[src/rtl/pfa_pkg.sv]
// Shared types for the pipelined-full-adder nibble packer.
// Contents: nibble width constant, nibble type, collect-FSM state enum.
package pfa_pkg;

    localparam int unsigned NIBBLE_W = 4;

    typedef logic [NIBBLE_W-1:0] nibble_t;

    typedef enum logic {
        IDLE    = 1'b0,
        COLLECT = 1'b1
    } collect_state_e;

endpackage : pfa_pkg

[src/rtl/pfa_out_slot.sv]
// Single-entry valid/ready output register for packed words.
// Ports:
//   clk, rst        clock, synchronous active-low reset
//   load_i          a completed word is written this cycle
//   word_i/cout_i/nibs_i  payload of the completed word
//   out_ready       consumer takes the held word this cycle
//   out_valid/out_word/out_cout/out_nibs  registered slot contents
//   free_c          slot can take a new word this cycle (combinational)
module pfa_out_slot #(
    parameter int unsigned WORD_W = 16,
    parameter int unsigned NIBS_W = 3
) (
    input  logic              clk,
    input  logic              rst,
    input  logic              load_i,
    input  logic [WORD_W-1:0] word_i,
    input  logic              cout_i,
    input  logic [NIBS_W-1:0] nibs_i,
    input  logic              out_ready,
    output logic              out_valid,
    output logic [WORD_W-1:0] out_word,
    output logic              out_cout,
    output logic [NIBS_W-1:0] out_nibs,
    output logic              free_c
);

    logic              valid_q;
    logic [WORD_W-1:0] word_q;
    logic              cout_q;
    logic [NIBS_W-1:0] nibs_q;

    // A load always wins: it is only issued when the slot is free, which
    // covers reloading in the same cycle as a handshake.
    always_ff @(posedge clk) begin
        if (!rst) begin
            valid_q <= 1'b0;
            word_q  <= '0;
            cout_q  <= 1'b0;
            nibs_q  <= '0;
        end else if (load_i) begin
            valid_q <= 1'b1;
            word_q  <= word_i;
            cout_q  <= cout_i;
            nibs_q  <= nibs_i;
        end else if (out_ready) begin
            valid_q <= 1'b0;
        end
    end

    assign free_c    = !valid_q || out_ready;
    assign out_valid = valid_q;
    assign out_word  = word_q;
    assign out_cout  = cout_q;
    assign out_nibs  = nibs_q;

endmodule : pfa_out_slot

[src/rtl/pfa_nibble_packer.sv]
// Packs NIBBLES adder sum nibbles (LSB first) into one word, feeds the
// running carry back to the adder cin, and offers words on a valid/ready slot.
// Ports:
//   clk, rst                 clock, synchronous active-low reset
//   in_valid/in_ready        input nibble handshake
//   in_sum, in_carry, in_last  nibble, carry vector (bit 3 used), early end
//   carry_fb                 registered carry for the adder's next cin
//   out_valid/out_ready      output word handshake
//   out_word, out_cout, out_nibs  packed word, final carry, nibble count
//   ovf_cnt                  words delivered with out_cout=1 (PACKER_OVF_CNT_EN)
// Build option: define PACKER_OVF_CNT_EN to add the saturating ovf_cnt port.
module pfa_nibble_packer
    import pfa_pkg::*;
#(
    parameter int unsigned NIBBLES = 4,
    parameter int unsigned CNT_W   = 8
) (
    input  logic                          clk,
    input  logic                          rst,
    input  logic                          in_valid,
    output logic                          in_ready,
    input  nibble_t                       in_sum,
    input  logic [NIBBLE_W-1:0]           in_carry,
    input  logic                          in_last,
    output logic                          carry_fb,
    output logic                          out_valid,
    input  logic                          out_ready,
    output logic [NIBBLE_W*NIBBLES-1:0]   out_word,
    output logic                          out_cout,
    output logic [$clog2(NIBBLES+1)-1:0]  out_nibs
`ifdef PACKER_OVF_CNT_EN
    ,
    output logic [CNT_W-1:0]              ovf_cnt
`endif
);

    localparam int unsigned WORD_W = NIBBLE_W * NIBBLES;
    localparam int unsigned IDX_W  = $clog2(NIBBLES);
    localparam int unsigned NIBS_W = $clog2(NIBBLES + 1);

    collect_state_e    state_q, state_d;
    logic [IDX_W-1:0]  idx_q, idx_d;
    logic [WORD_W-1:0] buf_q, buf_d;
    logic              carry_q, carry_d;

    logic              accept_c;
    logic              done_c;
    logic              load_c;
    logic              free_c;
    logic [WORD_W-1:0] word_c;
    logic [NIBS_W-1:0] nibs_c;

    // Only carry bit 3 matters downstream.
    logic unused_c;
    assign unused_c = ^in_carry[2:0];

    assign in_ready = rst && free_c;
    assign accept_c = in_valid && in_ready;
    assign done_c   = in_last || (idx_q == IDX_W'(NIBBLES - 1));
    assign nibs_c   = NIBS_W'(idx_q) + NIBS_W'(1);

    // Collect state register.
    always_ff @(posedge clk) begin
        if (!rst) begin
            state_q <= IDLE;
            idx_q   <= '0;
            buf_q   <= '0;
            carry_q <= 1'b0;
        end else begin
            state_q <= state_d;
            idx_q   <= idx_d;
            buf_q   <= buf_d;
            carry_q <= carry_d;
        end
    end

    // Next-state: insert nibble, then either finish the word or advance.
    always_comb begin
        state_d = state_q;
        idx_d   = idx_q;
        buf_d   = buf_q;
        carry_d = carry_q;
        load_c  = 1'b0;
        // Upper nibbles of buf are still zero, so the word is zero-filled.
        word_c  = buf_q;
        word_c[int'(idx_q)*NIBBLE_W +: NIBBLE_W] = in_sum;

        if (accept_c) begin
            if (done_c) begin
                load_c  = 1'b1;
                idx_d   = '0;
                buf_d   = '0;
                carry_d = 1'b0;
                state_d = IDLE;
            end else begin
                buf_d   = word_c;
                idx_d   = idx_q + IDX_W'(1);
                carry_d = in_carry[NIBBLE_W-1];
                state_d = COLLECT;
            end
        end
    end

    assign carry_fb = carry_q;

    pfa_out_slot #(
        .WORD_W (WORD_W),
        .NIBS_W (NIBS_W)
    ) u_out_slot (
        .clk       (clk),
        .rst       (rst),
        .load_i    (load_c),
        .word_i    (word_c),
        .cout_i    (in_carry[NIBBLE_W-1]),
        .nibs_i    (nibs_c),
        .out_ready (out_ready),
        .out_valid (out_valid),
        .out_word  (out_word),
        .out_cout  (out_cout),
        .out_nibs  (out_nibs),
        .free_c    (free_c)
    );

`ifdef PACKER_OVF_CNT_EN
    logic [CNT_W-1:0] ovf_q;

    // Saturating count of delivered words that carried out.
    always_ff @(posedge clk) begin
        if (!rst) begin
            ovf_q <= '0;
        end else if (out_valid && out_ready && out_cout && (ovf_q != '1)) begin
            ovf_q <= ovf_q + CNT_W'(1);
        end
    end

    assign ovf_cnt = ovf_q;
`else
    logic [CNT_W-1:0] unused_cnt_c;
    assign unused_cnt_c = '0;
`endif

endmodule : pfa_nibble_packer

[config.mk]
export PLATFORM = ihp-sg13g2
export DESIGN_NAME = pfa_nibble_packer
export DESIGN_NICKNAME = d
export VERILOG_FILES = /design/src/rtl/pfa_pkg.sv /design/src/rtl/pfa_out_slot.sv /design/src/rtl/pfa_nibble_packer.sv
export SDC_FILE = /design/constraint.sdc
export NUM_CORES = 1
export LEC_CHECK = 0
export BUFFER_PORTS_ARGS = -buffer_cell sg13g2_buf_2
export CAP_MARGIN = 10
export CORE_ASPECT_RATIO = 1.1
export CORE_UTILIZATION = 30
export DETAILED_ROUTE_END_ITERATION = 8
export SETUP_SLACK_MARGIN = 0.1
export SYNTH_ARGS = -nofsm -noshare
export SYNTH_HDL_FRONTEND = slang
export SYNTH_SLANG_ARGS = --single-unit
[constraint.sdc]
create_clock -name clk -period 1.2 [get_ports clk]
set_clock_uncertainty 0.15 [all_clocks]
set_input_delay 0.24 -clock clk [delete_from_list [all_inputs] [get_ports clk]]
set_output_delay 0.24 -clock clk [all_outputs]
set_load 0.02 [all_outputs]
[ihp-sg13g2_excerpts/config.mk]
# From ihp-sg13g2/config.mk (excerpt)
# A value set with ?= is a default, which the design's own settings replace.
export DONT_USE_CELLS += \
sg13g2_lgcp_1 \
sg13g2_sighold \
sg13g2_slgcp_1 \
sg13g2_dfrbp_2
export IO_PLACER_V ?= Metal2
export IO_PLACER_H ?= Metal3
export MIN_ROUTING_LAYER    ?= Metal2
export MAX_ROUTING_LAYER    ?= Metal5
[ihp-sg13g2_excerpts/tech.lef]
# From ihp-sg13g2/lef/sg13g2_tech.lef (excerpt)
LAYER Metal2
  TYPE ROUTING ;
  DIRECTION VERTICAL ;
  PITCH 0.48 ;
  WIDTH 0.20 ;
END Metal2
LAYER Metal3
  TYPE ROUTING ;
  DIRECTION HORIZONTAL ;
  PITCH 0.42 ;
  WIDTH 0.20 ;
END Metal3
LAYER Metal4
  TYPE ROUTING ;
  DIRECTION VERTICAL ;
  PITCH 0.48 ;
  WIDTH 0.20 ;
END Metal4
LAYER Metal5
  TYPE ROUTING ;
  DIRECTION HORIZONTAL ;
  PITCH 0.42 ;
  WIDTH 0.20 ;
END Metal5
# From ihp-sg13g2/lef/sg13g2_stdcell.lef (excerpt)
SITE CoreSite
  CLASS CORE ;
  SIZE 0.48 BY 3.78 ;
END CoreSite
[ihp-sg13g2_excerpts/setRC.tcl]
# From ihp-sg13g2/setRC.tcl (excerpt)
# Resistance in kohm and capacitance in pF, per um of wire. Final timing uses extracted values instead.
set_layer_rc -layer Metal2 -resistance 2.53519E-03 -capacitance 1.69121E-04
set_layer_rc -layer Metal3 -resistance 1.54329E-03 -capacitance 1.82832E-04
set_layer_rc -layer Metal4 -resistance 6.31424E-04 -capacitance 1.66454E-04
set_layer_rc -layer Metal5 -resistance 6.84051E-04 -capacitance 8.57431E-05
set_wire_rc -signal -resistance 2.07259E-03 -capacitance 1.73072E-04
set_wire_rc -clock -resistance 2.48603E-03 -capacitance 1.44812E-04
[ihp-sg13g2_excerpts/cells.lib]
/* Parts of the Liberty data used for synthesis and timing (excerpt, values as in the source).
   Cells: for some kinds of gate, the type with the most instances after synthesis (run 1). Some
   cells of the worst setup path after layout (run 1) are included. Delay tables are given for some
   arcs of that path. The other tables are samples, cut to their first index points. Everything else
   is left out. */
/* ihp-sg13g2/lib/sg13g2_stdcell_typ_1p20V_25C.lib */
library (sg13g2_stdcell_typ_1p20V_25C) {
  delay_model : table_lookup;
  capacitive_load_unit (1,pf);
  leakage_power_unit : "1pW";
  time_unit : "1ns";
  voltage_unit : "1V";
  nom_temperature : 25;
  nom_voltage : 1.2;
  operating_conditions (sg13g2_stdcell_typ_1p20V_25C) {
    process : 1;
    temperature : 25;
    voltage : 1.2;
  }
  lu_table_template (TIMING_DELAY_7x7ds1) {
    variable_1 : input_net_transition;
    variable_2 : total_output_net_capacitance;
  }
  power_lut_template (passive_POWER_7x1ds1) {
    variable_1 : input_transition_time;
  }
  cell (sg13g2_buf_2) {
    area : 9.072;
    pin (X) {
      direction : "output";
      function : "A";
      timing () {
        related_pin : "A";
        timing_sense : positive_unate;
        timing_type : combinational;
        cell_rise (TIMING_DELAY_7x7ds1) {
          index_1 ("0.0186, 0.0966, 0.174, 0.3294, 0.6408, 1.263, 2.5074");
          index_2 ("0.001, 0.0468, 0.078, 0.1296, 0.216, 0.36, 0.6");
          values ( \
            "0.0560683, 0.126202, 0.169967, 0.241918, 0.362315, 0.562233, 0.895548", \
            "0.0935084, 0.164723, 0.20844, 0.280341, 0.400506, 0.601202, 0.934418", \
            "0.117733, 0.190429, 0.234213, 0.306203, 0.42641, 0.626761, 0.960431", \
            "0.152792, 0.229717, 0.272788, 0.344359, 0.46425, 0.664215, 0.997503", \
            "0.200937, 0.287749, 0.330368, 0.401223, 0.520785, 0.719891, 1.05289", \
            "0.26609, 0.368462, 0.411913, 0.48229, 0.601108, 0.800279, 1.13212", \
            "0.354724, 0.48041, 0.528316, 0.600564, 0.719995, 0.917843, 1.24889" \
          );
        }
      }
    }
    pin (A) {
      direction : "input";
      capacitance : 0.00261926;
    }
  }
  cell (sg13g2_dfrbpq_1) {
    area : 48.9888;
    cell_leakage_power : 510.516;
    pin (Q) {
      direction : "output";
      function : "IQ";
    }
    pin (CLK) {
      direction : "input";
      capacitance : 0.00276968;
      internal_power () {
        rise_power (passive_POWER_7x1ds1) {
          index_1 ("0.0186, 0.0966");
          values ( \
            "0.0110468, 0.0106605" \
          );
        }
      }
    }
    pin (D) {
      direction : "input";
      capacitance : 0.00141962;
    }
    pin (RESET_B) {
      direction : "input";
      capacitance : 0.00508666;
    }
    ff (IQ,IQN) {
      clear : "RESET_B'";
      clocked_on : "CLK";
      next_state : "D";
    }
  }
  cell (sg13g2_dfrbpq_2) {
    area : 50.8032;
    pin (Q) {
      direction : "output";
      function : "IQ";
      timing () {
        related_pin : "CLK";
        timing_sense : non_unate;
        timing_type : rising_edge;
        cell_rise (TIMING_DELAY_7x7ds1) {
          index_1 ("0.0186, 0.0966, 0.174, 0.3294, 0.6408, 1.263, 2.5074");
          index_2 ("0.001, 0.0468, 0.078, 0.1296, 0.216, 0.36, 0.6");
          values ( \
            "0.167479, 0.239245, 0.282804, 0.354412, 0.474129, 0.673521, 1.006", \
            "0.205028, 0.276785, 0.320311, 0.392013, 0.511729, 0.711206, 1.04357", \
            "0.230715, 0.302456, 0.345941, 0.417511, 0.537241, 0.736556, 1.0695", \
            "0.269105, 0.340814, 0.384362, 0.455974, 0.575667, 0.774967, 1.10725", \
            "0.3243, 0.396061, 0.439583, 0.511148, 0.630938, 0.830225, 1.16242", \
            "0.400433, 0.47233, 0.515871, 0.587529, 0.707205, 0.906748, 1.23883", \
            "0.502744, 0.575123, 0.618683, 0.690349, 0.810033, 1.00941, 1.34157" \
          );
        }
      }
    }
    pin (CLK) {
      direction : "input";
      capacitance : 0.00277906;
    }
    pin (D) {
      direction : "input";
      capacitance : 0.00142328;
    }
    pin (RESET_B) {
      direction : "input";
      capacitance : 0.00513072;
    }
    ff (IQ,IQN) {
      clear : "RESET_B'";
      clocked_on : "CLK";
      next_state : "D";
    }
  }
  cell (sg13g2_mux2_1) {
    area : 18.144;
    cell_leakage_power : 246.339;
    pin (X) {
      direction : "output";
      function : "(!S*A0)+(S*A1)";
    }
    pin (A0) {
      direction : "input";
      capacitance : 0.00278055;
    }
    pin (A1) {
      direction : "input";
      capacitance : 0.00288461;
    }
    pin (S) {
      direction : "input";
      capacitance : 0.00505031;
    }
  }
  cell (sg13g2_nor2_1) {
    area : 7.2576;
    cell_leakage_power : 82.9235;
    pin (Y) {
      direction : "output";
      function : "!(A+B)";
    }
    pin (A) {
      direction : "input";
      capacitance : 0.00304068;
    }
    pin (B) {
      direction : "input";
      capacitance : 0.00291906;
    }
  }
}
After elaboration in Yosys (flattened, before gate mapping)
Cells that the tools add are included.
{ "totals": {"reg_bits": 40, "input_bits": 13, "output_inout_bits": 23, "word_cells": 27} }
{ "classes": {"addsub": 3, "n_eq_ne": 1, "shifts": 2, "mux": 8, "n_reduce_logical": 6} }
{ "ops": {"columns": ["operator", "n"], "rows": [
  ["4-bit negation with 34-bit output", 1],
  ["4-bit by 34-bit variable shift with 16-bit output, first input constant", 1],
  ["4-bit by 34-bit variable part select with 16-bit output", 1],
  ["16-bit bitwise mux", 1],
  ["16-bit two-way mux", 1],
  ["1-bit two-way mux", 5],
  ["2-bit by 1-bit adder with 3-bit output, second input constant", 1],
  ["2-bit by 1-bit adder with 2-bit output, second input constant", 1],
  ["2-bit equality test, second input constant", 1],
  ["1-bit logical AND", 2],
  ["1-bit logical OR", 2],
  ["2-bit two-way mux", 1],
  ["2-bit nonzero test", 1],
  ["1-bit zero test", 1]
]} }

Depth between registers and ports, before layout
Gate-level depths: netlist (run 1).
{ "logic_depth": {"depth_word": 6, "ltp_mapped": 7, "depth_no_buf": 4} }

Modules after synthesis
Synthesis (run 1) repeated with hierarchy kept, for this count alone.
{ "unflattened": {"hier_cells": 219, "hier_area_um2": 3808.4} }
{ "by_module_without_submodules": {"columns": ["module", "n_inst", "cells_each", "area_each_um2", "seq_area_each_um2"], "rows": [
  ["pfa_nibble_packer", 1, 127, 2030.3, 930.8],
  ["pfa_out_slot", 1, 92, 1778.1, 1028.8]
]} }

Worst setup path before layout (run 1)
No wires, ideal clock.
{ "synth_path": {"kind": "register -> register", "startpoint": "register u_out_slot.valid_q, in the netlist u_out_slot.out_valid", "endpoint": "register buf_q[11]", "setup_time_ps": 122, "t_arrival_ps": 882, "t_required_ps": 928, "setup_slack_ps": 46, "path_stages_with_launch": 7, "path_buffers": 2, "synth_period_minus_slack_ps": 1154, "path_cell_list": "dfrbpq_1 nor2b_2 or2_1 buf_2 buf_2 a22oi_1 nor2_1"} }
{ "synth_via": {"elab_chain_cells": 4} }
{ "synth_rtl": {"columns": ["item", "line", "rtl"], "rows": [
  ["start: declaration", "pfa_out_slot.sv:27", "logic valid_q;"],
  ["start signal: assignment", "pfa_out_slot.sv:36", "valid_q <= 1'b0;"],
  ["start signal: assignment", "pfa_out_slot.sv:41", "valid_q <= 1'b1;"],
  ["start signal: assignment", "pfa_out_slot.sv:46", "valid_q <= 1'b0;"],
  ["1-bit zero test", "pfa_out_slot.sv:50", "assign free_c = !valid_q || out_ready;"],
  ["1-bit logical OR", "pfa_out_slot.sv:50", null],
  ["1-bit logical AND", "pfa_nibble_packer.sv:57", "assign in_ready = rst && free_c;"],
  ["1-bit logical AND", "pfa_nibble_packer.sv:58", "assign accept_c = in_valid && in_ready;"],
  ["end signal: assignment", "pfa_nibble_packer.sv:72", "buf_q <= buf_d;"],
  ["end: declaration", "pfa_nibble_packer.sv:43", "logic [WORD_W-1:0] buf_q, buf_d;"]
]} }
Every way passes these cells.
A chain may end at the register's enable or synchronous reset.

Worst setup path in the final report (run 1)
{ "layout_path": {"startpoint": "register u_out_slot.valid_q, in the netlist u_out_slot.out_valid", "endpoint": "output port in_ready"} }
{ "layout_via": {"elab_chain_cells": 3} }
{ "layout_rtl": {"columns": ["item", "line", "rtl"], "rows": [
  ["1-bit zero test", "pfa_out_slot.sv:50", null],
  ["1-bit logical OR", "pfa_out_slot.sv:50", null],
  ["1-bit logical AND", "pfa_nibble_packer.sv:57", null],
  ["end: declaration", "pfa_nibble_packer.sv:21", "output logic in_ready,"]
]} }
Every way passes these cells.

Cells and area after synthesis (run 1), for the excerpt's cell types
{ "synth_cell_usage": {"columns": ["cell", "n", "total_area_um2"], "rows": [
  ["dfrbpq_1", 40, 1959.6],
  ["nor2_1", 32, 232.2],
  ["mux2_1", 16, 290.3],
  ["buf_2", 3, 27.2],
  ["other types (22)", 92, 921.2],
  ["total", 183, 3430.5]
]} }

Cell delays on the worst setup path of the routed design (run 1)
With extracted wires. A load is pins plus wire; the timer also models wire resistance, so a delay can differ from the table's value at that load.
{ "layout_launch": {"kind": "register -> output", "launch_clk_at_ns": 0.2304} }
{ "layout_arcs": {"columns": ["cell", "arc", "edges", "input_wire_delay_ns", "input_slew_ns", "fanout", "output_load_pF", "cell_delay_ns"], "rows": [
  ["dfrbpq_2", "CLK -> Q", "rise -> rise", 0.0000, 0.0431, 2, 0.0072, 0.1890],
  ["nor2b_2", "B_N -> Y", "rise -> rise", 0.0001, 0.0300, 3, 0.0097, 0.1097],
  ["buf_2", "A -> X", "rise -> rise", 0.0000, 0.0565, 2, 0.0095, 0.0874],
  ["nor2_2", "B -> Y", "rise -> fall", 0.0001, 0.0320, 1, 0.0099, 0.0354],
  ["buf_8", "A -> X", "fall -> fall", 0.0001, 0.0523, 1, 0.0264, 0.0880]
]} }
{ "layout_capture": {"t_arrival_ns": 0.7406, "t_required_ns": 0.8100, "setup_slack_ns": 0.0694} }

==> out/metrics.csv, run 1 <==
metric,value,unit
status,"finished, final reports clean",
Final Wtd Congestion,0.470,
Clock Latency Late Sink,230,ps
Buffers on Ports,32,
setup violators final,0,
Routed Antenna Nets,0,
largest net degree at the start of global routing,9,
"most common cell after layout, fill and taps aside",buf_2,
hold crit path type,input port to register,
Worst-Margin Slew,213,ps
Vias,1615,
Startpoint Class,register,
first-pass GRT wire length,10500,um
post-route cell area,4800,sq um
Worst-path clk slew,40,ps
ys flop type,dfrbpq_1,
die width,137,um
Tmin final,1130,ps
clock root cell,buf_4,
Yosys cell types,26,
Layout Area Growth over Synthesis,39.9,%
Die Height,147,um
CTS tree,built,
fmax,884,MHz
relative slew slack,0.915,
"Worst Path Class, Setup",register to output pin,
syn avg cell area,18.7,sq um
share of cells above drive strength 1,0.363,
vias in the first global route,1623,
post-synthesis instance area,3430,sq um
total wire length,6600,um
synthesized flop and latch total,40,
Initial Utilization,0.309,
cts hold-fix bufs,0,
"leading cell types in the layout, fill and taps excluded","buf_2 (41), tiehi (40), dfrbpq_1 (37)",
routed len/inst,22.0,um
GRT overflow,0,
Worst Path Required,810,ps
Num CTS Buffers,9,
maximum buffer depth of the clock tree,2,
Cell Rows,29,
pwr/cell area,577,nW/um^2
nets,308,
sequential fraction of the synthesis area,0.571,
Total GRT Usage,0.0478,
n_taps,0,
synth warn,1,
Final HPWL DP,4790,um
Fin. Hold Viols,0,
Clock Sink Count,40,
pins over their fanout limit,0,
worst hold margin,36.8,ps
drt first pass iters,4,
DR DRC count,0,
DR vias/cell,5.38,
Crit path arrival time,740,ps
RSZ-0062 raised after global routing,yes,
initial antenna violation count,0,
htree depth,3,
Overall Power,2.77,mW
synthesized instance count,183,
# diodes,0,
max-cap viol count,0,
IO Pins,36,
Max IR drop VDD,10700,uV
final core utilization,0.432,
DIE AREA,20200,sq um
initial DRC count,84,
P_leak,421,nW
ratio of final minimum period to clock period,0.942,
core area,11100,sq um
final slew viol count,0,
placed cell areas,4190,sq um
Worst Setup End Kind,output pin,
"Max FO, Critical Path",3,
where the power goes:
part	internal, mW	switching (mW)
logic	0.114	0.133
registers	1.84	0.0129
clock network	0.340	0.330
total	2.29	0.475
synthesized netlist by cell type (2+ instances only):
library cell / count / area share
nor4_1: 2 / 0.0063
o21ai_1: 3 / 0.0079
dfrbpq_1: 40 / 0.57
and2_1: 5 / 0.013
buf_1: 5 / 0.011
nor2_1: 32 / 0.068
nand2b_1: 7 / 0.019
nor3_1: 25 / 0.066
buf_2: 3 / 0.0079
a21oi_1: 8 / 0.021
nand2_1: 7 / 0.015
nor2b_2: 2 / 0.0074
inv_1: 2 / 0.0032
a22oi_1: 13 / 0.041
buf_8: 3 / 0.021
mux2_1: 16 / 0.085
layer usage:
layer / share of wire / wire length [um] / global-route usage
Metal2: 0.59 / 3870 / 0.135
Metal3: 0.40 / 2610 / 0.0657
Metal4: 0.018 / 120 / 0
Metal5: 0 / 0 / 0
per-stage QoR:
step	setup WS, ps	instances	TNS [ps]
global placement	15.3	276	0
CTS	51.1	297	0
floorplan	104	222	0
finish	69.4	300	0
global route	7.90	300	0
detailed placement	-18.0	276	-23.6
worst max-delay path, stage by stage, from the launching register on:
cell and delay (ps):
dfrbpq_2 190, nor2b_2 110, buf_2 90, nor2_2 40, buf_8 90
timing repair:
action | CTS | global route
resized for setup | 29 | 28
setup endpoints to repair | 23 | 38
setup buffers | 5 | 3
pin swaps | 14 | 19
cell type report:
type / instances / area (sq um)
Clock buffer: 16 / 181
Sequential cell: 40 / 1970
Inverter: 2 / 10.9
Multi-Input combinational cell: 128 / 1500
Tie cell: 40 / 290
Timing Repair Buffer: 74 / 856
Fill cell: 668 / 6300
cells by family (layout without fill, tap and decap cells):
| logic type | after synthesis | in the layout | share of synthesized area |
|---|---|---|---|
| buffers and inverters | 14 | 92 | 0.0465 |
| flip-flops | 40 | 40 | 0.571 |
| other | 1 | 40 | 0.00212 |
| AO/OA/AOI/OAI | 26 | 26 | 0.0781 |
| AND/OR/NAND/NOR | 86 | 86 | 0.217 |
| multiplexers | 16 | 16 | 0.0846 |
flip-flops by register name, indices dropped and copies added, names as in the netlist:
name / cells
carry_fb: 1
buf_q: 16
u_out_slot.out_valid: 1
u_out_slot.out_cout: 1
u_out_slot.out_word: 16
u_out_slot.out_nibs: 3
idx_q: 2
final timing paths:
path                                startpoint                               end  slack, ps  depth (start not counted)
min reg2reg             buf_q[12]$_SDFFE_PN0P_            buf_q[12]$_SDFFE_PN0P_        120                          1
min                                in_carry[3]  u_out_slot.out_cout$_SDFFE_PN0P_         40                          3
max          u_out_slot.out_valid$_SDFFE_PN0P_                          in_ready         70                          4
max reg2reg  u_out_slot.out_valid$_SDFFE_PN0P_             buf_q[3]$_SDFFE_PN0P_         70                          7
Power figures use the tool's default switching activity.
==> run 2: changes to the inputs <==
- SETUP_SLACK_MARGIN: 0.1 -> 0.2
==> run 2 against run 1 <==
Net effect:
- sequential share of layout area is 2.4 points lower
- routed wire length up 3.1%
- worst setup slack got worse by 36 ps
- clock-buffer cell count stayed put
- via count shrank 2.4%
- combinational power rose by 15%
- clock power down 3%
- power up 0.69%
- utilization up 2.7 points
- sequential cell count unchanged
- design area up 6.3%
- fmax shrank 3.1%
- critical endpoint is now buf_q[8]$_SDFFE_PN0P_
==> out/metrics.csv, run 2 (synthesized netlist as in run 1, its figures left out) <==
metric,value,unit
n_taps,0,
CP cell instances,"nor2b_2, buf_2, nor4_2, buf_4, a22oi_1, nor2_1",
Cell Rows,29,
Vias,1577,
initial antenna violation count,0,
# diodes,0,
post-layout worst setup margin,33.1,ps
Routed Antenna Nets,0,
Worst Path Required,1150,ps
first-pass GRT wire length,10800,um
pwr/cell area,546,nW/um^2
relative slew slack,0.922,
"most common cell after layout, fill and taps aside",tiehi,
ratio of final minimum period to clock period,0.972,
RSZ-0062 raised after global routing,yes,
Clock Latency Late Sink,230,ps
Startpoint Class,register,
die width,137,um
Clock Sink Count,40,
routed len/inst,22.5,um
largest net degree at the start of global routing,9,
"Max FO, Critical Path",8,
final non-filler cell total,303,
placed cell areas,4210,sq um
post-route cell area,5110,sq um
Max stage delay on crit path,210,ps
worst hold margin,49.5,ps
htree depth,3,
DIE AREA,20200,sq um
final core utilization,0.460,
Worst Setup End Kind,register,
vias in the first global route,1698,
Worst Path Buf+Inv,2,
CP max stage cell,nor4_2,
nets,311,
Initial Utilization,0.309,
Final Wtd Congestion,0.466,
GRT overflow,0,
clock root cell,buf_4,
Overall Power,2.79,mW
Final HPWL DP,4850,um
IO Pins,36,
Tmin final,1170,ps
final slew viol count,0,
Sum Neg Setup Slack,0,ps
status,"finished, final reports clean",
Crit path arrival time,1120,ps
initial DRC count,79,
fmax,857,MHz
Die Height,147,um
pre-CTS setup slack,-18.8,ps
total wire length,6810,um
Layout Area Growth over Synthesis,48.8,%
Buffers on Ports,32,
"Worst Path Class, Setup",register to register,
setup violators final,0,
Total GRT Usage,0.0487,
maximum buffer depth of the clock tree,2,
P_leak,410,nW
hold crit path type,input port to register,
Max IR drop VDD,4690,uV
max-cap viol count,0,
Worst-Margin Slew,195,ps
drt first pass iters,4,
Num CTS Buffers,9,
"leading cell types in the layout, fill and taps excluded","tiehi (40), buf_2 (38), dfrbpq_1 (37)",
DP Cell Count,272,
Fin. Hold Viols,0,
DR DRC count,0,
Worst-path clk slew,50,ps
core area,11100,sq um
DR vias/cell,5.20,
CTS tree,built,
cell family contributing the most delay on the critical path,simple AND/OR/NAND/NOR gates,
pins over their fanout limit,0,
share of cells above drive strength 1,0.436,
-- run 2: power breakdown --
part,internal (mW),switching (mW),total (mW)
Combinational,0.139,0.145,0.284
Clock,0.340,0.311,0.652
Sequential,1.84,0.0125,1.85
-- run 2: final timing paths --
check        depth (start not counted)                              start                          endpoint  slack, ps
max                                  6  u_out_slot.out_valid$_SDFFE_PN0P_             buf_q[8]$_SDFFE_PN0P_         30
min                                  3                        in_carry[3]  u_out_slot.out_cout$_SDFFE_PN0P_         50
min reg2reg                          1             buf_q[12]$_SDFFE_PN0P_            buf_q[12]$_SDFFE_PN0P_        130
max reg2reg                          6  u_out_slot.out_valid$_SDFFE_PN0P_             buf_q[8]$_SDFFE_PN0P_         30
-- run 2: area by class of cell --
class / instances / area, sq um
Clock buffer: 16 / 181
Fill cell: 653 / 6000
Inverter: 2 / 10.9
Multi-Input combinational cell: 128 / 1610
Sequential cell: 40 / 1970
Tie cell: 40 / 290
Timing Repair Buffer: 77 / 1050
-- run 2: layer usage --
metal	part of all wire	GRT usage	wire length [um]	vias to the layer above
Metal3	0.36	0.0626	2450	26
Metal4	0.033	0	224	0
Metal5	0	0	0	-
Metal1	-	-	-	863
Metal2	0.61	0.144	4130	688
-- run 2: timing repair --
item	CTS	global route
resized for setup	60	27
pin swaps	27	30
setup buffers	10	5
setup endpoints to repair	40	42
hold buffers	0	0
-- run 2: tightest hold or removal path: cells and delay by family --
kind	cells	cell delay, ps
buf+inv	1	70
compound gates	1	50
simple gates	1	30
==> run 3: changes to the inputs <==
- CTS_BUF_LIST: unset -> sg13g2_buf_16
==> run 3 against run 2 <==
Net effect:
- routed wire length rose by 1.5%
- first-iteration DRC count is 13% lower
- worst setup slack gained 7.0 ps
- critical path depth is the same
- via count rose by 0.76%
- power up 32%
- combinational power fell by 2%
- highest routed layer unchanged
==> out/metrics.csv, run 3 (synthesized netlist as in run 1, its figures left out) <==
metric,value,unit
final core utilization,0.477,
P_leak,406,nW
Clock Latency Late Sink,160,ps
Clock Sink Count,40,
ratio of final minimum period to clock period,0.967,
stages on the worst setup path,6,
Hold Path Stages,3,
reg2reg setup slack,40,ps
CTS tree,built,
Final HPWL DP,4850,um
Worst Path Required,1090,ps
Max stage delay on crit path,220,ps
htree depth,3,
DR vias/cell,5.24,
first-pass GRT wire length,10900,um
Vias,1589,
# diodes,0,
Worst Hold Endpoint,u_out_slot.out_cout$_SDFFE_PN0P_,
maximum buffer depth of the clock tree,2,
Worst Setup End Kind,register,
switch share,0.163,
nets,311,
Sum Neg Setup Slack,0,ps
Reg2Reg Depth,6,
DR DRC count,0,
final non-filler cell total,303,
pwr/cell area,698,nW/um^2
"most common cell after layout, fill and taps aside",tiehi,
Num CTS Buffers,9,
CP cell instances,"nor2b_2, buf_1, nor4_2, buf_4, a22oi_1, nor2_1",
post-route cell area,5290,sq um
clock share of power,0.420,
"Max FO, Critical Path",8,
NetSw,0.603,mW
largest net degree at the start of global routing,9,
Initial Utilization,0.309,
Total GRT Usage,0.0494,
Reg2Reg Launch Point,u_out_slot.out_valid$_SDFFE_PN0P_,
pins over their fanout limit,0,
max-cap viol count,0,
IO Pins,36,
core area,11100,sq um
initial DRC count,69,
RSZ-0062 raised after global routing,yes,
cell family contributing the most delay on the critical path,simple AND/OR/NAND/NOR gates,
placed cell areas,4210,sq um
CP max stage cell,nor4_2,
Fin. Hold Viols,0,
FF-to-FF End,buf_q[7]$_SDFFE_PN0P_,
initial antenna violation count,0,
Cell Rows,29,
Crit path arrival time,1050,ps
Pint,3.09,mW
Startpoint Class,register,
Max IR drop VDD,7030,uV
Buffers on Ports,32,
n_taps,0,
clock root cell,buf_16,
"leading cell types in the layout, fill and taps excluded","tiehi (40), dfrbpq_1 (37), buf_2 (37)",
fmax,862,MHz
share of cells above drive strength 1,0.413,
relative slew slack,0.915,
routed len/inst,22.8,um
Worst-path clk slew,20,ps
total wire length,6910,um
Routed Antenna Nets,0,
worst hold margin,112,ps
hold crit path type,input port to register,
Final Wtd Congestion,0.466,
Worst-Margin Slew,214,ps
combinational share of power,0.076,
hold path start,in_carry[3],
setup violators final,0,
vias in the first global route,1718,
GRT overflow,0,
Tmin final,1160,ps
cts hold-fix bufs,0,
Layout Area Growth over Synthesis,54.3,%
drt first pass iters,4,
Die Height,147,um
status,"finished, final reports clean",
sequential power share,0.504,
DP Cell Count,272,
Worst Path Buf+Inv,2,
final slew viol count,0,
"Worst Path Class, Setup",register to register,
DIE AREA,20200,sq um
die width,137,um
run 3: cell types whose count changed in the layout (fill, tap and decap cells not counted), sizes merged:
cell / before / now
buf: 93 / 86
inv: 2 / 9
run 3: worst reg2reg max path: stages (launching register included):
cell	delay, ps
dfrbpq_2	180
nor2b_2	90
buf_1	80
nor4_2	220
buf_4	190
a22oi_1	70
nor2_1	60
run 3: through the flow:
stage	setup WS, ps	power [mW]
6_report	40.2	3.69
3_3_place_gp	18.6	2.07
5_1_grt	-9.01	3.80
2_1_floorplan	120	2.00
4_1_cts	71.0	3.69
3_5_place_dp	-18.8	2.08
run 3: worst max-delay path by stage:
stage | start | to | slack (ps)
floorplan | idx_q[0]$_SDFFE_PN0P_ | u_out_slot.out_nibs[1]$_SDFFE_PN0P_ | 120
global placement | rst | u_out_slot.out_word[0]$_SDFFE_PN0P_ | 20
detailed placement | rst | u_out_slot.out_word[10]$_SDFFE_PN0P_ | -20
CTS | u_out_slot.out_valid$_SDFFE_PN0P_ | buf_q[7]$_SDFFE_PN0P_ | 70
global route | u_out_slot.out_valid$_SDFFE_PN0P_ | u_out_slot.out_word[10]$_SDFFE_PN0P_ | -9
finish | u_out_slot.out_valid$_SDFFE_PN0P_ | buf_q[7]$_SDFFE_PN0P_ | 40
run 3: power by group through the flow:
stage	clock (mW)	combinational [mW]	sequential [mW]
after floorplan	0	0.118	1.88
after global placement	0	0.202	1.87
after detailed placement	0	0.204	1.87
after CTS	1.58	0.248	1.86
after global routing	1.64	0.304	1.86
final	1.55	0.279	1.86
run 3: area by class of cell:
| cell class | instances | area (sq um) |
|---|---|---|
| Fill cell | 630 | 5810 |
| Sequential cell | 40 | 1970 |
| Multi-Input combinational cell | 128 | 1580 |
| Timing Repair Buffer | 77 | 998 |
| Clock buffer | 9 | 408 |
| Tie cell | 40 | 290 |
| Clock inverter | 7 | 38.1 |
| Inverter | 2 | 12.7 |
run 3: per-layer routing:
layer	wire length, um	vias to the layer above	global-route usage	part of all wire
Metal1	-	863	-	-
Metal5	0	-	0	0
Metal3	2510	12	0.0667	0.36
Metal4	44	0	0	0.0064
Metal2	4350	714	0.142	0.63
run 3: repair_timing:
item | 4_1_cts | 5_1_grt
resized for setup | 51 | 27
pin swaps | 25 | 21
setup buffers | 8 | 7
setup endpoints to repair | 40 | 41
